The PDK used here is IHP SG13G2 with a modified .lib file: the timing, capacitance and power values were changed, while the .lef, .gds and wire RC files are unchanged. All results below are for the modified .lib, and differ from what the original PDK gives.

$ cat src/rtl/adc_sample_scheduler.sv
// Sample scheduler for the ADS1672 reader: periodic measure pulses, conversion supervision and a FWFT output FIFO.
// Define ADC_SCHED_SEQNUM_EN to add m_seq, a run-relative sample index stored with each FIFO entry.

module adc_sample_scheduler #(
  parameter int DATA_WIDTH     = 24,
  parameter int FIFO_DEPTH     = 8,
  parameter int PERIOD_WIDTH   = 32,
  parameter int TIMEOUT_CYCLES = 4096
) (
  input  logic                          clk,
  input  logic                          rst,
  input  logic                          run_start,
  input  logic                          run_stop,
  input  logic [PERIOD_WIDTH-1:0]       period,
  input  logic [15:0]                   num_samples,
  input  logic                          clear_flags,
  output logic                          measure,
  input  logic                          rd_done,
  input  logic [DATA_WIDTH-1:0]         rd_data,
  output logic                          m_valid,
  input  logic                          m_ready,
  output logic [DATA_WIDTH-1:0]         m_data,
  output logic [$clog2(FIFO_DEPTH):0]   fifo_level,
  output logic                          running,
  output logic                          run_done,
  output logic                          overrun,
  output logic                          dropped,
  output logic                          timeout
`ifdef ADC_SCHED_SEQNUM_EN
  ,
  output logic [15:0]                   m_seq
`endif
);

  localparam int LW = $clog2(FIFO_DEPTH);
  localparam int TW = $clog2(TIMEOUT_CYCLES) + 1;
  localparam logic [TW-1:0]           TO_LAST    = TW'(TIMEOUT_CYCLES - 1);
  localparam logic [LW:0]             FULL_LVL   = (LW + 1)'(FIFO_DEPTH);
  localparam logic [PERIOD_WIDTH-1:0] PERIOD_MIN = PERIOD_WIDTH'(2);
  localparam logic [PERIOD_WIDTH-1:0] PERIOD_ONE = PERIOD_WIDTH'(1);

  typedef enum logic [1:0] {
    IDLE        = 2'd0,
    ISSUE       = 2'd1,
    BUSY        = 2'd2,
    WAIT_PERIOD = 2'd3
  } state_t;

  state_t                  state_r;
  state_t                  state_nxt_s;
  logic [PERIOD_WIDTH-1:0] per_m1_r;
  logic [PERIOD_WIDTH-1:0] pcnt_r;
  logic [TW-1:0]           tcnt_r;
  logic [15:0]             num_r;
  logic [15:0]             scnt_r;
  logic                    stop_pend_r;
  logic                    measure_r;
  logic                    running_r;
  logic                    run_done_r;
  logic                    overrun_r;
  logic                    dropped_r;
  logic                    timeout_r;

  logic                    per_last_s;
  logic                    to_last_s;
  logic                    end_pend_s;
  logic                    conv_done_s;
  logic                    conv_to_s;
  logic                    ovr_set_s;

  logic [DATA_WIDTH-1:0]   mem_r [FIFO_DEPTH];
  logic [LW-1:0]           wptr_r;
  logic [LW-1:0]           rptr_r;
  logic [LW:0]             count_r;
  logic                    full_s;
  logic                    push_s;
  logic                    pop_s;
  logic                    drop_s;

  assign per_last_s = (pcnt_r == per_m1_r);
  assign to_last_s  = (tcnt_r == TO_LAST);
  assign end_pend_s = stop_pend_r | run_stop | ((num_r != 16'd0) && (scnt_r == num_r));
  // A slot is missed whenever its boundary passes while a conversion is still open.
  assign ovr_set_s  = (state_r == BUSY) && per_last_s;

  // Next-state decode; rd_done takes priority over the timeout terminal count.
  always_comb begin
    state_nxt_s = state_r;
    conv_done_s = 1'b0;
    conv_to_s   = 1'b0;
    case (state_r)
      IDLE: begin
        if (run_start) begin
          state_nxt_s = ISSUE;
        end else begin
          state_nxt_s = IDLE;
        end
      end
      ISSUE: begin
        state_nxt_s = BUSY;
      end
      BUSY: begin
        if (rd_done) begin
          conv_done_s = 1'b1;
          state_nxt_s = WAIT_PERIOD;
        end else if (to_last_s) begin
          conv_to_s   = 1'b1;
          state_nxt_s = WAIT_PERIOD;
        end else begin
          state_nxt_s = BUSY;
        end
      end
      WAIT_PERIOD: begin
        if (end_pend_s) begin
          state_nxt_s = IDLE;
        end else if (per_last_s) begin
          state_nxt_s = ISSUE;
        end else begin
          state_nxt_s = WAIT_PERIOD;
        end
      end
      default: begin
        state_nxt_s = IDLE;
      end
    endcase
  end

  // Run control: state, counters, latched run parameters and registered status outputs.
  always_ff @(posedge clk) begin
    if (rst) begin
      state_r     <= IDLE;
      per_m1_r    <= PERIOD_ONE;
      pcnt_r      <= {PERIOD_WIDTH{1'b0}};
      tcnt_r      <= {TW{1'b0}};
      num_r       <= 16'd0;
      scnt_r      <= 16'd0;
      stop_pend_r <= 1'b0;
      measure_r   <= 1'b0;
      running_r   <= 1'b0;
      run_done_r  <= 1'b0;
      overrun_r   <= 1'b0;
      dropped_r   <= 1'b0;
      timeout_r   <= 1'b0;
    end else begin
      state_r    <= state_nxt_s;
      measure_r  <= (state_nxt_s == ISSUE);
      running_r  <= (state_nxt_s != IDLE);
      run_done_r <= (state_r == WAIT_PERIOD) && (state_nxt_s == IDLE);

      if ((state_r == IDLE) && run_start) begin
        per_m1_r <= ((period < PERIOD_MIN) ? PERIOD_MIN : period) - PERIOD_ONE;
        num_r    <= num_samples;
        scnt_r   <= 16'd0;
      end else if (conv_done_s && (scnt_r != 16'hFFFF)) begin
        scnt_r <= scnt_r + 16'd1;
      end

      if ((state_r == IDLE) || (state_nxt_s == IDLE)) begin
        stop_pend_r <= 1'b0;
      end else if (run_stop) begin
        stop_pend_r <= 1'b1;
      end

      // The ISSUE cycle is count 0, so the next ISSUE lands exactly one period later.
      case (state_r)
        ISSUE:             pcnt_r <= PERIOD_ONE;
        BUSY, WAIT_PERIOD: pcnt_r <= per_last_s ? {PERIOD_WIDTH{1'b0}} : pcnt_r + PERIOD_ONE;
        default:           pcnt_r <= {PERIOD_WIDTH{1'b0}};
      endcase

      case (state_r)
        ISSUE:   tcnt_r <= TW'(1);
        BUSY:    tcnt_r <= tcnt_r + TW'(1);
        default: tcnt_r <= {TW{1'b0}};
      endcase

      overrun_r <= ovr_set_s | (overrun_r & ~clear_flags);
      dropped_r <= drop_s    | (dropped_r & ~clear_flags);
      timeout_r <= conv_to_s | (timeout_r & ~clear_flags);
    end
  end

  assign full_s = (count_r == FULL_LVL);
  assign pop_s  = m_valid & m_ready;
  assign push_s = conv_done_s & (~full_s | pop_s);
  assign drop_s = conv_done_s & full_s & ~pop_s;

  // Output FIFO storage and pointers; push and pop are independent.
  always_ff @(posedge clk) begin
    if (rst) begin
      for (int i = 0; i < FIFO_DEPTH; i++) begin
        mem_r[i] <= {DATA_WIDTH{1'b0}};
      end
      wptr_r  <= {LW{1'b0}};
      rptr_r  <= {LW{1'b0}};
      count_r <= {(LW + 1){1'b0}};
    end else begin
      if (push_s) begin
        mem_r[wptr_r] <= rd_data;
        wptr_r        <= wptr_r + LW'(1);
      end
      if (pop_s) begin
        rptr_r <= rptr_r + LW'(1);
      end
      case ({push_s, pop_s})
        2'b10:   count_r <= count_r + (LW + 1)'(1);
        2'b01:   count_r <= count_r - (LW + 1)'(1);
        default: count_r <= count_r;
      endcase
    end
  end

`ifdef ADC_SCHED_SEQNUM_EN
  logic [15:0] seq_r;
  logic [15:0] seq_mem_r [FIFO_DEPTH];

  // Sequence index advances on every accepted rd_done, dropped or not, so gaps show downstream.
  always_ff @(posedge clk) begin
    if (rst) begin
      seq_r <= 16'd0;
      for (int i = 0; i < FIFO_DEPTH; i++) begin
        seq_mem_r[i] <= 16'd0;
      end
    end else begin
      if ((state_r == IDLE) && run_start) begin
        seq_r <= 16'd0;
      end else if (conv_done_s) begin
        seq_r <= seq_r + 16'd1;
      end
      if (push_s) begin
        seq_mem_r[wptr_r] <= seq_r;
      end
    end
  end

  assign m_seq = m_valid ? seq_mem_r[rptr_r] : 16'd0;
`endif

  assign measure    = measure_r;
  assign running    = running_r;
  assign run_done   = run_done_r;
  assign overrun    = overrun_r;
  assign dropped    = dropped_r;
  assign timeout    = timeout_r;
  assign fifo_level = count_r;
  assign m_valid    = (count_r != {(LW + 1){1'b0}});
  assign m_data     = m_valid ? mem_r[rptr_r] : {DATA_WIDTH{1'b0}};

endmodule

$ cat config.mk
export PLATFORM = ihp-sg13g2
export DESIGN_NAME = adc_sample_scheduler
export DESIGN_NICKNAME = d
export VERILOG_FILES = /design/src/rtl/adc_sample_scheduler.sv
export SDC_FILE = /design/constraint.sdc
export NUM_CORES = 1
export LEC_CHECK = 0
export BUFFER_PORTS_ARGS = -buffer_cell sg13g2_buf_4
export CORE_MARGIN = 25
export CORE_UTILIZATION = 45
export CTS_CLUSTER_DIAMETER = 100
export CTS_CLUSTER_SIZE = 8
export DETAILED_ROUTE_END_ITERATION = 6
export GPL_ROUTABILITY_DRIVEN = 0
export LIB_FILES = /design/modified/sg13g2_stdcell_typ_1p20V_25C.lib
export PLACE_DENSITY = 0.75
export SLEW_MARGIN = 25
export SYNTH_ARGS = -nofsm -noshare
export SYNTH_HDL_FRONTEND = slang
export SYNTH_SLANG_ARGS = --single-unit
$ cat constraint.sdc
create_clock -name clk -period 7 [get_ports clk]
set_clock_uncertainty 0.2 [all_clocks]
set_input_delay 0.35 -clock clk [delete_from_list [all_inputs] [get_ports clk]]
set_output_delay 0.35 -clock clk [all_outputs]
set_load 0.01 [all_outputs]
$ cat ihp-sg13g2_excerpts/config.mk
# From ihp-sg13g2/config.mk (excerpt)
# The design's config.mk overrides what is set with ?=.
export DONT_USE_CELLS += \
sg13g2_lgcp_1 \
sg13g2_sighold \
sg13g2_slgcp_1 \
sg13g2_dfrbp_2
export IO_PLACER_V ?= Metal2
export IO_PLACER_H ?= Metal3
export CORE_MARGIN ?= 17.5
export PLACE_DENSITY ?= 0.65
export MIN_ROUTING_LAYER    ?= Metal2
export MAX_ROUTING_LAYER    ?= Metal5
$ cat ihp-sg13g2_excerpts/tech.lef
# From ihp-sg13g2/lef/sg13g2_tech.lef (excerpt)
LAYER Metal2
  TYPE ROUTING ;
  DIRECTION VERTICAL ;
  PITCH 0.48 ;
  WIDTH 0.20 ;
END Metal2
LAYER Metal3
  TYPE ROUTING ;
  DIRECTION HORIZONTAL ;
  PITCH 0.42 ;
  WIDTH 0.20 ;
END Metal3
LAYER Metal4
  TYPE ROUTING ;
  DIRECTION VERTICAL ;
  PITCH 0.48 ;
  WIDTH 0.20 ;
END Metal4
LAYER Metal5
  TYPE ROUTING ;
  DIRECTION HORIZONTAL ;
  PITCH 0.42 ;
  WIDTH 0.20 ;
END Metal5
# From ihp-sg13g2/lef/sg13g2_stdcell.lef (excerpt)
SITE CoreSite
  CLASS CORE ;
  SIZE 0.48 BY 3.78 ;
END CoreSite
$ cat ihp-sg13g2_excerpts/setRC.tcl
# From ihp-sg13g2/setRC.tcl (excerpt)
# Resistance in kohm and capacitance in pF, per um of wire. Final timing uses extracted values instead.
set_layer_rc -layer Metal2 -resistance 2.53519E-03 -capacitance 1.69121E-04
set_layer_rc -layer Metal3 -resistance 1.54329E-03 -capacitance 1.82832E-04
set_layer_rc -layer Metal4 -resistance 6.31424E-04 -capacitance 1.66454E-04
set_layer_rc -layer Metal5 -resistance 6.84051E-04 -capacitance 8.57431E-05
set_wire_rc -signal -resistance 2.07259E-03 -capacitance 1.73072E-04
set_wire_rc -clock -resistance 2.48603E-03 -capacitance 1.44812E-04
$ cat ihp-sg13g2_excerpts/modified/cells.lib
/* Modified .lib (not the original IHP SG13G2 values) */
/* Excerpt of the modified library that the flow read. It holds, for a selection of cell families,
   the type with the most instances after synthesis of run 1. It also covers part of the worst setup
   path after layout of run 1. Some of that path's arcs have their delay table, with only the index
   points near the path's slews and loads. Of an arc's conditions, only those that set its delay on
   the path are kept. The other tables are samples, cut to their first index points. Other cells,
   attributes and tables are omitted. */
/* /design/modified/sg13g2_stdcell_typ_1p20V_25C.lib (modified) */
library (sg13g2_stdcell_typ_1p20V_25C) {
  delay_model : table_lookup;
  capacitive_load_unit (1,pf);
  leakage_power_unit : "1pW";
  time_unit : "1ns";
  voltage_unit : "1V";
  nom_voltage : 1.2;
  power_lut_template (POWER_7x7ds1) {
    variable_1 : input_transition_time;
    variable_2 : total_output_net_capacitance;
  }
  lu_table_template (TIMING_DELAY_7x7ds1) {
    variable_1 : input_net_transition;
    variable_2 : total_output_net_capacitance;
  }
  power_lut_template (passive_POWER_7x1ds1) {
    variable_1 : input_transition_time;
  }
  cell (sg13g2_a21oi_1) {
    area : 9.072;
    cell_leakage_power : 82.4234;
    pin (Y) {
      direction : "output";
      function : "!((A1*A2)+B1)";
      timing () {
        related_pin : "A2";
        timing_sense : negative_unate;
        timing_type : combinational;
        cell_rise (TIMING_DELAY_7x7ds1) {
          index_1 ("0.0186, 0.0966, 0.174");
          index_2 ("0.001, 0.0234, 0.039");
          values ( \
            "0.0752753, 0.255438, 0.379213", \
            "0.113881, 0.300903, 0.424871", \
            "0.137186, 0.339042, 0.464204" \
          );
        }
      }
    }
    pin (A1) {
      direction : "input";
      capacitance : 0.00313448;
      rise_capacitance : 0.00310536;
      fall_capacitance : 0.0031636;
    }
    pin (A2) {
      direction : "input";
      capacitance : 0.00317147;
      rise_capacitance : 0.00321965;
      fall_capacitance : 0.00312329;
    }
    pin (B1) {
      direction : "input";
      capacitance : 0.00299342;
      rise_capacitance : 0.00306675;
      fall_capacitance : 0.0029201;
    }
  }
  cell (sg13g2_and2_1) {
    area : 9.072;
    cell_leakage_power : 94.9509;
    pin (X) {
      direction : "output";
      function : "(A*B)";
      timing () {
        related_pin : "A";
        timing_sense : positive_unate;
        timing_type : combinational;
        cell_rise (TIMING_DELAY_7x7ds1) {
          index_1 ("0.0186, 0.0966, 0.174");
          index_2 ("0.001, 0.0234");
          values ( \
            "0.0934795, 0.190466", \
            "0.138867, 0.237225", \
            "0.168652, 0.268175" \
          );
        }
      }
    }
    pin (A) {
      direction : "input";
      capacitance : 0.00389012;
      rise_capacitance : 0.00389289;
      fall_capacitance : 0.00388733;
    }
    pin (B) {
      direction : "input";
      capacitance : 0.00388026;
      rise_capacitance : 0.00396193;
      fall_capacitance : 0.00379859;
    }
  }
  cell (sg13g2_buf_1) {
    area : 7.2576;
    cell_leakage_power : 93.7694;
    pin (X) {
      direction : "output";
      function : "A";
      timing () {
        related_pin : "A";
        timing_sense : positive_unate;
        timing_type : combinational;
        cell_rise (TIMING_DELAY_7x7ds1) {
          index_1 ("0.174, 0.3294, 0.6408, 1.263");
          index_2 ("0.039, 0.0648, 0.108");
          values ( \
            "0.282933, 0.377888, 0.536517", \
            "0.324966, 0.419492, 0.577934", \
            "0.385594, 0.480001, 0.637854", \
            "0.472828, 0.566481, 0.724548" \
          );
        }
      }
    }
    pin (A) {
      direction : "input";
      capacitance : 0.00285187;
      rise_capacitance : 0.00288884;
      fall_capacitance : 0.0028149;
    }
  }
  cell (sg13g2_buf_4) {
    area : 14.5152;
    pin (X) {
      direction : "output";
      function : "A";
      timing () {
        related_pin : "A";
        timing_sense : positive_unate;
        timing_type : combinational;
        cell_rise (TIMING_DELAY_7x7ds1) {
          index_1 ("0.0186, 0.0966, 0.174");
          index_2 ("0.001, 0.0936");
          values ( \
            "0.0935388, 0.193343", \
            "0.148582, 0.249947", \
            "0.187531, 0.292161" \
          );
        }
      }
    }
    pin (A) {
      direction : "input";
      capacitance : 0.00466471;
      rise_capacitance : 0.00486259;
      fall_capacitance : 0.00446684;
    }
  }
  cell (sg13g2_dfrbpq_1) {
    area : 48.9888;
    cell_leakage_power : 342.046;
    pin (Q) {
      direction : "output";
      function : "IQ";
      timing () {
        related_pin : "CLK";
        timing_sense : non_unate;
        timing_type : rising_edge;
        cell_rise (TIMING_DELAY_7x7ds1) {
          index_1 ("0.0186, 0.0966");
          index_2 ("0.039, 0.0648");
          values ( \
            "0.370821, 0.471439", \
            "0.424388, 0.524504" \
          );
        }
      }
    }
    pin (CLK) {
      direction : "input";
      capacitance : 0.00274198;
      rise_capacitance : 0.00293966;
      fall_capacitance : 0.00251136;
      internal_power () {
        rise_power (passive_POWER_7x1ds1) {
          index_1 ("0.0186, 0.0966");
          values ( \
            "0.0196633, 0.0189757" \
          );
        }
      }
    }
    pin (D) {
      direction : "input";
      capacitance : 0.00140542;
      rise_capacitance : 0.00139543;
      fall_capacitance : 0.00141542;
    }
    pin (RESET_B) {
      direction : "input";
      capacitance : 0.00503579;
      rise_capacitance : 0.00504562;
      fall_capacitance : 0.0050276;
    }
    ff (IQ,IQN) {
      clear : "RESET_B'";
      clocked_on : "CLK";
      next_state : "D";
    }
  }
  cell (sg13g2_inv_1) {
    area : 5.4432;
    cell_leakage_power : 39.692;
    pin (Y) {
      direction : "output";
      function : "!(A)";
      timing () {
        related_pin : "A";
        timing_sense : negative_unate;
        timing_type : combinational;
        cell_rise (TIMING_DELAY_7x7ds1) {
          index_1 ("0.0186, 0.0966, 0.174");
          index_2 ("0.001, 0.0234");
          values ( \
            "0.0259115, 0.10697", \
            "0.0501901, 0.160498", \
            "0.0623187, 0.202898" \
          );
        }
      }
    }
    pin (A) {
      direction : "input";
      capacitance : 0.00367034;
      rise_capacitance : 0.00373658;
      fall_capacitance : 0.00360411;
    }
  }
  cell (sg13g2_mux2_1) {
    area : 18.144;
    cell_leakage_power : 133.023;
    pin (X) {
      direction : "output";
      function : "(!S*A0)+(S*A1)";
      internal_power () {
        related_pin : "S";
        rise_power (POWER_7x7ds1) {
          index_1 ("0.0186, 0.0966");
          index_2 ("0.001, 0.0234, 0.039");
          values ( \
            "0.0170643, 0.0177799, 0.0178316", \
            "0.0168926, 0.0175719, 0.0176816" \
          );
        }
      }
    }
    pin (A0) {
      direction : "input";
      capacitance : 0.00308641;
      rise_capacitance : 0.00313354;
      fall_capacitance : 0.00303927;
    }
    pin (A1) {
      direction : "input";
      capacitance : 0.00320192;
      rise_capacitance : 0.00324886;
      fall_capacitance : 0.00315498;
    }
    pin (S) {
      direction : "input";
      capacitance : 0.00560584;
      rise_capacitance : 0.00565721;
      fall_capacitance : 0.00555447;
    }
  }
  cell (sg13g2_mux4_1) {
    area : 38.1024;
    pin (X) {
      direction : "output";
      function : "(A0*(!S0*!S1))+(A1*(S0*!S1))+(A2*(!S0*S1))+(A3*(S0*S1))";
      timing () {
        related_pin : "S1";
        timing_sense : positive_unate;
        timing_type : combinational;
        when : "(!A1 * A3 * S0)";
        cell_rise (TIMING_DELAY_7x7ds1) {
          index_1 ("0.174, 0.3294, 0.6408");
          index_2 ("0.001, 0.0234");
          values ( \
            "0.216508, 0.35861", \
            "0.265872, 0.413787", \
            "0.334035, 0.49596" \
          );
        }
      }
    }
    pin (A0) {
      direction : "input";
      capacitance : 0.00308846;
      rise_capacitance : 0.00313673;
      fall_capacitance : 0.0030402;
    }
    pin (A1) {
      direction : "input";
      capacitance : 0.00306331;
      rise_capacitance : 0.00310861;
      fall_capacitance : 0.00301802;
    }
    pin (A2) {
      direction : "input";
      capacitance : 0.00308697;
      rise_capacitance : 0.00313331;
      fall_capacitance : 0.00304062;
    }
    pin (A3) {
      direction : "input";
      capacitance : 0.00315552;
      rise_capacitance : 0.00320056;
      fall_capacitance : 0.00311046;
    }
    pin (S0) {
      direction : "input";
      capacitance : 0.00915615;
      rise_capacitance : 0.010912;
      fall_capacitance : 0.00740026;
    }
    pin (S1) {
      direction : "input";
      capacitance : 0.00557004;
      rise_capacitance : 0.00563136;
      fall_capacitance : 0.00550871;
    }
  }
  cell (sg13g2_nand2_1) {
    area : 7.2576;
    cell_leakage_power : 59.3093;
    pin (Y) {
      direction : "output";
      function : "!(A*B)";
    }
    pin (A) {
      direction : "input";
      capacitance : 0.00357855;
      rise_capacitance : 0.00363027;
      fall_capacitance : 0.00352683;
    }
    pin (B) {
      direction : "input";
      capacitance : 0.00369287;
      rise_capacitance : 0.00383908;
      fall_capacitance : 0.00354665;
    }
  }
  cell (sg13g2_nand2b_1) {
    area : 9.072;
    pin (Y) {
      direction : "output";
      function : "!(!A_N*B)";
      timing () {
        related_pin : "B";
        timing_sense : negative_unate;
        timing_type : combinational;
        cell_fall (TIMING_DELAY_7x7ds1) {
          index_1 ("0.0186, 0.0966, 0.174");
          index_2 ("0.001, 0.0234, 0.039");
          values ( \
            "0.0730609, 0.255737, 0.379172", \
            "0.118056, 0.324174, 0.449395", \
            "0.145572, 0.383744, 0.515204" \
          );
        }
      }
    }
    pin (A_N) {
      direction : "input";
      capacitance : 0.0027803;
      rise_capacitance : 0.0028174;
      fall_capacitance : 0.0027432;
    }
    pin (B) {
      direction : "input";
      capacitance : 0.00375146;
      rise_capacitance : 0.0038982;
      fall_capacitance : 0.00360473;
    }
  }
  cell (sg13g2_nor2b_1) {
    area : 9.072;
    cell_leakage_power : 95.0883;
    pin (Y) {
      direction : "output";
      function : "!(A+!B_N)";
      timing () {
        related_pin : "A";
        timing_sense : negative_unate;
        timing_type : combinational;
        cell_rise (TIMING_DELAY_7x7ds1) {
          index_1 ("0.0186, 0.0966");
          index_2 ("0.001, 0.0234");
          values ( \
            "0.0469783, 0.223557", \
            "0.077478, 0.270469" \
          );
        }
      }
      internal_power () {
        related_pin : "B_N";
        rise_power (POWER_7x7ds1) {
          index_1 ("0.0186, 0.0966");
          index_2 ("0.001, 0.0234");
          values ( \
            "0.00571925, 0.00593849", \
            "0.00558866, 0.00586928" \
          );
        }
      }
    }
    pin (A) {
      direction : "input";
      capacitance : 0.00397593;
      rise_capacitance : 0.00407644;
      fall_capacitance : 0.00387543;
    }
    pin (B_N) {
      direction : "input";
      capacitance : 0.00308166;
      rise_capacitance : 0.00312274;
      fall_capacitance : 0.00304061;
    }
  }
  cell (sg13g2_o21ai_1) {
    area : 9.072;
    cell_leakage_power : 113.976;
    pin (Y) {
      direction : "output";
      function : "!((A1+A2)*B1)";
      timing () {
        related_pin : "A1";
        timing_sense : negative_unate;
        timing_type : combinational;
        cell_rise (TIMING_DELAY_7x7ds1) {
          index_1 ("0.0186, 0.0966, 0.174");
          index_2 ("0.001, 0.0234, 0.039");
          values ( \
            "0.0741941, 0.248226, 0.367392", \
            "0.105837, 0.284196, 0.403676", \
            "0.126411, 0.314979, 0.434897" \
          );
        }
      }
    }
    pin (A1) {
      direction : "input";
      capacitance : 0.00387728;
      rise_capacitance : 0.00398381;
      fall_capacitance : 0.00377076;
    }
    pin (A2) {
      direction : "input";
      capacitance : 0.00384169;
      rise_capacitance : 0.00405667;
      fall_capacitance : 0.00362671;
    }
    pin (B1) {
      direction : "input";
      capacitance : 0.00369107;
      rise_capacitance : 0.00379456;
      fall_capacitance : 0.00358759;
    }
  }
  cell (sg13g2_or2_1) {
    area : 9.072;
    cell_leakage_power : 65.4901;
    pin (X) {
      direction : "output";
      function : "(A+B)";
      timing () {
        related_pin : "A";
        timing_sense : positive_unate;
        timing_type : combinational;
        cell_rise (TIMING_DELAY_7x7ds1) {
          index_1 ("0.0186, 0.0966, 0.174");
          index_2 ("0.001, 0.0234");
          values ( \
            "0.0653854, 0.141916", \
            "0.108495, 0.185632", \
            "0.136297, 0.214442" \
          );
        }
      }
    }
    pin (A) {
      direction : "input";
      capacitance : 0.002765;
      rise_capacitance : 0.00275442;
      fall_capacitance : 0.00277557;
    }
    pin (B) {
      direction : "input";
      capacitance : 0.00257277;
      rise_capacitance : 0.00263084;
      fall_capacitance : 0.0025147;
    }
  }
  cell (sg13g2_tiehi) {
    area : 7.2576;
    cell_leakage_power : 43.5496;
    pin (L_HI) {
      direction : "output";
      function : "1";
    }
  }
  cell (sg13g2_xor2_1) {
    area : 14.5152;
    cell_leakage_power : 199.602;
    pin (X) {
      direction : "output";
      function : "(A^B)";
      timing () {
        related_pin : "A";
        timing_sense : non_unate;
        timing_type : combinational;
        cell_rise (TIMING_DELAY_7x7ds1) {
          index_1 ("0.0186, 0.0966, 0.174");
          index_2 ("0.001, 0.0234");
          values ( \
            "0.0839785, 0.272654", \
            "0.124896, 0.319987", \
            "0.149935, 0.359831" \
          );
        }
      }
    }
    pin (A) {
      direction : "input";
      capacitance : 0.00580272;
      rise_capacitance : 0.00587179;
      fall_capacitance : 0.00573365;
    }
    pin (B) {
      direction : "input";
      capacitance : 0.00518697;
      rise_capacitance : 0.00526894;
      fall_capacitance : 0.00510499;
    }
  }
}
The following results are with the modified .lib, not the original.
Word-level counts from Yosys, hierarchy flattened
Memories as Yosys holds them, arrays and structs flattened. A register that Yosys moved wholly into a read port is not among the register bits.
Index checks and enable logic that the tools add are counted.
{ "totals": {"register_bits": 128, "latch_bits": 0, "ramBits": 192, "romBits": 0, "in_bits": 79, "out_inout_bits": 35, "word_cells": 96, "memories": 1} }
{ "op_classes": {"n_addsub": 8, "multipliers": 0, "div_mod_pow": 0, "order_cmp": 1, "eq_ne": 11, "shift": 0, "mux": 27, "bitwise": 16, "n_reduce_logical": 16} }
{ "mem_list": {"columns": ["memory", "depth", "word_bits", "rd", "rd_clocked_by_memory_dff", "write_ports", "line_no", "rtl"], "rows": [
  ["mem_r", 8, 24, 1, 1, 8, "71", "logic [DATA_WIDTH-1:0] mem_r [FIFO_DEPTH];"]
]} }
{ "op_table": {"columns": ["cell", "count"], "rows": [
  ["32-bit 2-to-1 mux", 2],
  ["32-bit case mux with 2 select lines", 1],
  ["24-bit 2-to-1 mux", 2],
  ["32-bit by 1-bit adder with 32-bit output (second input constant)", 1],
  ["32-bit equality test", 1],
  ["32-bit by 2-bit < comparator with 1-bit output (second input constant)", 1],
  ["32-bit by 1-bit subtractor with 32-bit output (second input constant)", 1],
  ["13-bit case mux with 2 select lines", 1],
  ["24-bit OR reduction", 1],
  ["16-bit by 1-bit adder with 16-bit output (second input constant)", 1],
  ["16-bit equality test", 1],
  ["16-bit != test (second input constant)", 1],
  ["16-bit nonzero test", 1],
  ["1-bit 2-to-1 mux", 14],
  ["13-bit by 1-bit adder with 13-bit output (second input constant)", 1],
  ["13-bit by 12-bit equality test with 1-bit output (second input constant)", 1],
  ["3-bit 2-to-1 mux", 3],
  ["2-bit case mux with 4 select lines", 1],
  ["4-bit case mux with 2 select lines", 1],
  ["1-bit AND", 7],
  ["3-bit by 1-bit adder with 3-bit output (second input constant)", 2],
  ["2-bit by 1-bit equality test with 1-bit output (second input constant)", 3],
  ["2-bit equality test (second input constant)", 3],
  ["1-bit bitwise OR", 6],
  ["other kinds (11)", 22]
]} }

Longest topological paths before layout
Gate-level depths: netlist of run 1.
{ "logic_depth": {"word_depth": 9, "depth_mapped": 10} }

Worst setup path before layout of run 1
OpenSTA, ideal clock, no wires.
{ "synth_timing": {"path_kind": "reg2reg", "startpoint": "reg pcnt_r[1]", "endpoint": "reg pcnt_r[30]", "setup_ns": 0.182, "arrival_time_ns": 2.116, "t_required_ns": 6.618, "path_slack_ns": 4.502, "path_stages_with_launch": 11, "path_buffers": 4, "cell_sequence": "dfrbpq_1 > buf_2 > and4_1 > buf_2 > nand4_1 > buf_2 > nor4_2 > buf_8 > nand4_1 > xor2_1 > nor2_1"} }
{ "synth_via": {"elab_chain_len": 3} }
{ "synth_lines": {"columns": ["item", "line_no", "rtl"], "rows": [
  ["start, declared", "52", "logic [PERIOD_WIDTH-1:0] pcnt_r;"],
  ["start signal, assigned", "133", "pcnt_r <= {PERIOD_WIDTH{1'b0}};"],
  ["start signal, assigned", "167", "BUSY, WAIT_PERIOD: pcnt_r <= per_last_s ? {PERIOD_WIDTH{1'b0}} : pcnt_r + PERIOD_ONE;"],
  ["start signal, assigned", "168", "default: pcnt_r <= {PERIOD_WIDTH{1'b0}};"],
  ["32-bit by 1-bit adder with 32-bit output or 32-bit equality test (tied branches)", "167, 80", null],
  ["32-bit 2-to-1 mux (*)", "167", null],
  ["32-bit case mux with 2 select lines (*)", "165", "case (state_r)"]
]} }
Mark *: on every way between the ends. The rest lies on a longest branch, timed or not.
A chain may end at the register's enable or synchronous reset.

Use of the excerpt's cells after synthesis of run 1
{ "synth_cells_by_type": {"columns": ["cell", "count", "total_area_um2"], "rows": [
  ["dfrbpq_1", 323, 15823.4],
  ["nand2_1", 170, 1233.8],
  ["nor2b_1", 156, 1415.2],
  ["mux2_1", 145, 2630.9],
  ["buf_1", 114, 827.4],
  ["o21ai_1", 94, 852.8],
  ["a21oi_1", 86, 780.2],
  ["xor2_1", 76, 1103.2],
  ["mux4_1", 48, 1828.9],
  ["inv_1", 38, 206.8],
  ["nand2b_1", 31, 281.2],
  ["and2_1", 14, 127.0],
  ["buf_4", 9, 130.6],
  ["or2_1", 7, 63.5],
  ["tiehi", 1, 7.3],
  ["other types (19)", 328, 3481.8],
  ["total", 1640, 30794.0]
]} }

Worst setup path after layout of run 1, arc by arc
Loads are pin plus wire capacitance. Wire resistance can move a delay away from a plain table lookup.
{ "layout_path_start": {"path_kind": "reg2out", "launch_clk_at_ns": 0.4816} }
{ "layout_arcs": {"columns": ["cell", "arc", "edges", "wire_delay_in_ns", "input_transition_ns", "fanout", "load_pF", "cell_delay_ns"], "rows": [
  ["dfrbpq_1", "CLK to Q", "rise to rise", 0.0000, 0.0368, 7, 0.0640, 0.4797],
  ["buf_1", "A to X", "rise to rise", 0.0018, 0.3680, 8, 0.0579, 0.4017],
  ["buf_1", "A to X", "rise to rise", 0.0003, 0.3178, 8, 0.0591, 0.3945],
  ["buf_1", "A to X", "rise to rise", 0.0019, 0.3241, 8, 0.0668, 0.4242],
  ["buf_1", "A to X", "rise to rise", 0.0022, 0.3649, 7, 0.0584, 0.4024],
  ["mux4_1", "S1 to X", "rise to rise", 0.0008, 0.3200, 1, 0.0059, 0.2953],
  ["nand2b_1", "B to Y", "rise to fall", 0.0001, 0.0982, 1, 0.0085, 0.1877],
  ["a21oi_1", "A2 to Y", "fall to rise", 0.0001, 0.1299, 1, 0.0076, 0.1812],
  ["buf_4", "A to X", "rise to rise", 0.0001, 0.1505, 1, 0.0130, 0.1891]
]} }
{ "layout_path_end": {"arrival_time_ns": 3.4446, "t_required_ns": 6.4500, "path_slack_ns": 3.0054} }

The following results are with the modified .lib, not the original.
==> results of run 1 <==
==> layout make-up <==
cell class                 count  area (µm²)
clock buffer                  57        2390
timing repair buffer         296        3490
inverter                      38         207
multi-input combinational   1105       13300
tie                          323        2340
sequential                   323       15800
clock inverter                 1        10.9
fill                        3421       29600
==> routing by layer <==
metal	wire, µm	vias up
Metal3	23700	149
Metal4	733	0
Metal2	31500	5500
Metal1	-	6481
Metal5	0	-
==> registers in the layout, indices dropped and copies added (netlist names), named ones only <==
signal and cells:
overrun 1, wptr_r 3, pcnt_r 32, mem_r 192
measure 1, rptr_r 3, state_r 2, dropped 1
timeout 1, num_r 16, tcnt_r 13, stop_pend_r 1
per_m1_r 32, scnt_r 16, run_done 1, fifo_level 4
running 1
==> cells in the final DEF, fill, tap and decap left out, drive strengths merged <==
| cell type | n |
|---|---|
| a21oi | 87 |
| xor2 | 76 |
| buf | 296 |
| a221oi | 1 |
| nand2b | 31 |
| or4 | 5 |
| nor4 | 31 |
| and3 | 6 |
| nor3 | 26 |
| xnor2 | 54 |
| o21ai | 94 |
| dlygate4sd3 | 57 |
| and4 | 5 |
| and2 | 14 |
| mux2 | 145 |
| nor2b | 156 |
| nor2 | 84 |
| dfrbpq | 323 |
| nand3 | 29 |
| nand2 | 170 |
| or3 | 1 |
| mux4 | 48 |
| nand3b | 5 |
| inv | 39 |
| tiehi | 323 |
| nand4 | 28 |
| a21o | 2 |
| or2 | 7 |
==> worst max-delay path: cells and delay by family (launching register included) <==
family | cells | cell delay (ns)
AO/OA/AOI/OAI | 1 | 0.18
flip-flops | 1 | 0.48
AND/OR/NAND/NOR | 1 | 0.19
multiplexers | 1 | 0.30
buffers and inverters | 5 | 1.80
==> power breakdown <==
group	total (mW)	switching, mW	internal [mW]
Combinational	0.331	0.149	0.182
Clock	2.35	0.606	1.74
Sequential	4.55	0.0239	4.52
Total	7.23	0.779	6.45
==> repair_timing <==
action / 4_1_cts / 5_1_grt
setup endpoints to repair: 0 / 0
endpoints found under the hold margin: 114 / 1
hold buffers: 56 / 1
==> cells by family after synthesis <==
logic type,count (synthesis),share of synthesized area [%]
DFF,323,51.4
and+or+nand+nor,598,17.1
buffers and inverters,211,5.40
other,1,0.0236
AOI/OAI and AO/OA,184,5.48
xor gates and xnor gates,130,6.13
muxes,193,14.5
==> worst paths after layout <==
kind                       end  slack, ns  depth (start not counted)
hold reg to reg    mem_r[3][5]       0.23                          2
setup reg to reg   mem_r[3][0]       3.23                          9
hold / removal    per_m1_r[28]       0.03                          3
setup / recovery    m_data[21]       3.01                          8
==> impl_metrics.tcl, run 1 <==
set metrics [dict create \
    outcome "finished clean" \
    synth.ff_latch_count 323 \
    timing.final.hold_violations 0 \
    dr.first_iter.drc_count 582 \
    groute.usage.overall_pct 7.47 \
    die_width_um 312 \
    taps 0 \
    yosysUniqueCellTypes 34 \
    area_growth_pct 22.0 \
    die_area_um2 97100 \
    cts_repair_resize_count 0 \
    insertion_delay_ns 0.50 \
    slew_at_the_pin_with_the_worst_max_slew_slack_ns 0.985 \
    maxSlewHeadroom_pct 60.7 \
    route.detailed.vias_per_inst 5.66 \
    ant_nets 0 \
    floorplan.die.height_um 312 \
    finish.instance_area_um2 37600 \
    min_from "period[28]" \
    cellLeakagePower_nw 1570 \
    crit_slowest_cell "sg13g2_dfrbpq_1" \
    netlist_area_before_placement_um2 30800 \
    routed-via-count 12130 \
    number_of_placed_instances_with_taps_included 2028 \
    holdCritPathClass "primary input to register" \
    synth_largest_type_area_fraction_pct 51.4 \
    worstPathMaxFanout 8 \
    metal3_use_gr_pct 11.5 \
    worst_path_largest_cell_delay_ns 0.48 \
    grt_pass1_wl_um 87700 \
    rsz_0062_raised_after_global_routing "no" \
    crit_path_cells "buf_1 > buf_1 > buf_1 > buf_1 > mux4_1 > nand2b_1 > a21oi_1 > buf_4" \
    io_buffers 113 \
    routed_wirelength_um 56000 \
    dp_slack_ns 3.22 \
    cts_tree "built" \
    pin_count_of_the_biggest_net_entering_global_routing 9 \
    crit_path_end_kind "primary output" \
    detail_route.drc_violations 0 \
    ir_drop_uv 3510 \
    fp-row-count 68 \
    final.min_clock_period_ns 3.99 \
    io_pins 114 \
    fin_setup_tns_ns 0 \
    dpl_cell_area_um2 34200 \
    drt-wirelength-per-cell_um 26.1 \
    core_area_um2 67100 \
    number_of_max_slew_violations_in_the_final_report 0 \
    fin_hold_ws_ns 0.0277 \
    ys_dominant_reg_cell "sg13g2_dfrbpq_1" \
    synth_top_cells_by_count "323 x sg13g2_dfrbpq_1, 170 x sg13g2_nand2_1, 156 x sg13g2_nor2b_1" \
    diodes 0 \
    tritoncts.num_buffers 50 \
    globalRoutemetal2Util_pct 19.1 \
    worst_ep_required_time_ns 6.45 \
    grt_antenna_before_repair 0 \
    critical_path_start_end_classification "register to primary output" \
    grtUsagemetal4_pct 0.0742 \
    drv_fanout 0 \
    yosysWarnings 1 \
    drt-pass1-iter-count 4 \
    synth_area_leaders "sg13g2_dfrbpq_1 51%, sg13g2_mux2_1 8.5%, sg13g2_mux4_1 5.9%, sg13g2_nor2b_1 4.6%, sg13g2_nand2_1 4.0%" \
    fraction_of_layout_instances_using_a_drive_strength_above_1_pct 8.54 \
    power-per-cell-area_nw_per_um2 192 \
    fin_total_pwr_mw 7.23 \
    timing.fmax_ghz 0.250 \
    grt_overflow 0 \
    cts-htree-levels 3 \
    final_cell_count_no_fill 2143 \
    crit_arrival_ns 3.44 \
    detailed_placer_s_ending_hpwl_um 43400 \
    setup_viol 0 \
    grt.busiest_layer "Metal2" \
    synth_area_leader_cell "sg13g2_dfrbpq_1" \
    cts.root.buffer_cell "sg13g2_buf_8" \
    start_util_pct 45.9 \
    ys_seq_area_share_pct 51.4 \
    layout.core_utilization_pct 56.0 \
    crit_path_start_kind "register" \
    max-clock-path-buffers 3 \
    final_min_period_over_clock_period_pct 57.1 \
    path_clk_slew_ns 0.04 \
    syn_inst 1640 \
    post-route-worst-setup-slack_ns 3.01 \
    grt_pass1_vias 12943 \
    synthMostInstantiatedCell "sg13g2_dfrbpq_1" \
    post_synth.cell_area_avg_um2 18.8 \
    rr_startpoint "state_r[0]" \
    post-cts-setup-buffers 0 \
    cap_violations 0 \
    worst_path_most_repeated_cell "sg13g2_buf_1" \
    fin_nets 2216 \
    number_of_clock_sinks_seen_by_cts 323 \
]
Note: power is estimated with default switching activity, not from simulation.
==> run 2, diff against run 1 <==
- clock period: 7 -> 3.7 ns (I/O delays scaled with it)
The following results are with the modified .lib, not the original.
==> impl_metrics.tcl, run 2 (synthesized netlist as in run 1, its figures left out) <==
set metrics [dict create \
    outcome "finished clean" \
    worst_path_largest_cell_delay_ns 0.56 \
    power.share.clock_pct 32.4 \
    critical_path_start_end_classification "primary input to register" \
    taps 0 \
    power-per-cell-area_nw_per_um2 359 \
    path_buf_inv 4 \
    detailed_placer_s_ending_hpwl_um 43800 \
    route.detailed.vias_per_inst 5.69 \
    start_util_pct 45.9 \
    grt_pass1_wl_um 89900 \
    crit_path_end_kind "register" \
    crit_path_start_kind "primary input" \
    io_buffers 113 \
    fraction_of_layout_instances_using_a_drive_strength_above_1_pct 8.97 \
    cap_violations 0 \
    ff_latch_area_um2 15800 \
    die_width_um 312 \
    number_of_max_slew_violations_in_the_final_report 0 \
    rsz_0062_raised_after_global_routing "no" \
    cp_top_family "buffers and inverters" \
    drt-metal2-wl_um 32900 \
    crit_slowest_cell "sg13g2_dlygate4sd3_1" \
    final_min_period_over_clock_period_pct 90.4 \
    area_growth_pct 24.0 \
    largest_register "mem_r" \
    cellInternalPower_mw 12.2 \
    ant_nets 0 \
    post-cts-setup-buffers 0 \
    insertion_delay_ns 0.49 \
    cellLeakagePower_nw 1540 \
    setup_viol 0 \
    power.net_switching_mw 1.48 \
    timing.fmax_ghz 0.299 \
    groute.usage.overall_pct 7.70 \
    holdCritPathClass "primary input to register" \
    path_clk_slew_ns 0.04 \
    maxSlewHeadroom_pct 68.0 \
    worst_path_most_repeated_cell "sg13g2_dlygate4sd3_1" \
    power.switching_fraction_pct 10.8 \
    largest_register_ffs 192 \
    routed_length_on_metal3_um 24000 \
    fin_nets 2259 \
    worstPathMaxFanout 8 \
    n_fill_cell 3426 \
    diodes 0 \
    floorplan.die.height_um 312 \
    drt-wirelength-per-cell_um 26.5 \
    cts_tree "built" \
    largest_registers "mem_r: 192 flops, pcnt_r: 32 flops, per_m1_r: 32 flops" \
    share_seq_of_total_power_pct 62.7 \
    grt_overflow 0 \
    tritoncts.num_buffers 50 \
    number_of_clock_sinks_seen_by_cts 323 \
    ir_drop_uv 18300 \
    cts_repair_resize_count 0 \
    max-clock-path-buffers 3 \
    cts.root.buffer_cell "sg13g2_buf_8" \
    layout.core_utilization_pct 56.9 \
    crit_path_cells "dlygate4sd3_1 > buf_4 > nor4_1 > and4_1 > a21o_1 > buf_1 > nor3_1 > xnor2_1 > dlygate4sd3_1 > a21oi_1" \
    fp-row-count 68 \
    core_area_um2 67100 \
    wl_metal4_um 1180 \
    final.min_clock_period_ns 3.35 \
    crit_arrival_ns 3.45 \
    final_cell_mix "323 x sg13g2_dfrbpq_1, 323 x sg13g2_tiehi, 170 x sg13g2_nand2_1, 156 x sg13g2_nor2b_1, 145 x sg13g2_mux2_1" \
    worst_ep_required_time_ns 3.80 \
    pin_count_of_the_biggest_net_entering_global_routing 9 \
    die_area_um2 97100 \
    io_pins 114 \
    detail_route.drc_violations 0 \
    cts-htree-levels 3 \
    drv_fanout 0 \
    multi_input_comb_area_um2 13300 \
    grt_pass1_vias 12902 \
    fin_setup_tns_ns 0 \
    slew_at_the_pin_with_the_worst_max_slew_slack_ns 0.802 \
    dr.first_iter.drc_count 578 \
    timing.final.hold_violations 0 \
    drt-pass1-iter-count 5 \
    routed_wirelength_um 58000 \
    portion_of_total_power_attributed_to_combinational_logic_pct 4.9 \
    grt_antenna_before_repair 0 \
    routed-via-count 12446 \
]
[run 2: cell count changes in the layout (fill, tap and decap cells not counted), sizes merged]
cell | previous run | this run
dlygate4sd3 | 57 | 87
buf | 296 | 309
[run 2: final cells by class]
cell class | count | share of cell area (%)
sequential | 323 | 41.4
clock inverter | 1 | 0.0285
inverter | 38 | 0.542
multi-input combinational | 1105 | 34.8
tie | 323 | 6.14
clock buffer | 57 | 6.26
timing repair buffer | 339 | 10.8
[run 2: per-layer routing]
metal   vias to the layer above  global-route usage (%)  part of all wire (%)
Metal5                        -                       0                     0
Metal4                        0                  0.0960                   2.0
Metal3                      236                    11.5                    41
Metal2                     5630                    20.1                    57
Metal1                     6580                       -                     -
[run 2: repair_timing]
item / in CTS / in global routing
endpoints found under the setup margin: 0 / 0
endpoints found under the hold margin: 256 / 0
hold buffers: 87 / 0
[run 2: through the flow]
step	std cells	setup slack [ns]	hold WS [ns]	total power, mW	area [µm²]
floorplan	1962	1.20	0.161	9.08	33100
global placement	2041	0.529	0.205	9.26	34400
detailed placement	2041	0.502	0.214	9.27	34400
CTS	2186	0.272	0.0266	13.7	38200
global route	2186	0.0465	0.0564	13.9	38200
finish	2186	0.354	0.0728	13.7	38200
[run 2: tightest hold or removal path, cell delays in order]
cell and delay (ns):
sg13g2_buf_4 0.10, sg13g2_and2_1 0.11, sg13g2_o21ai_1 0.11, sg13g2_o21ai_1 0.09
sg13g2_and2_1 0.12
[run 2: worst paths after layout]
| kind | from | endpoint | slack [ns] | cells after the start |
|---|---|---|---|---|
| worst min register to register | mem_r[3][4] | mem_r[3][4] | 0.23 | 2 |
| worst max register to register | state_r[0] | mem_r[2][23] | 0.39 | 5 |
| worst min-delay path | period[1] | per_m1_r[1] | 0.07 | 5 |
| worst max-delay path | period[15] | per_m1_r[17] | 0.35 | 10 |
[run 2: power by group through the flow]
stage | combinational, mW | clock [mW] | sequential [mW]
after floorplan | 0.404 | 0 | 8.68
after global placement | 0.564 | 0 | 8.70
after detailed placement | 0.572 | 0 | 8.70
after CTS | 0.664 | 4.47 | 8.60
after global routing | 0.722 | 4.60 | 8.60
final | 0.672 | 4.44 | 8.60
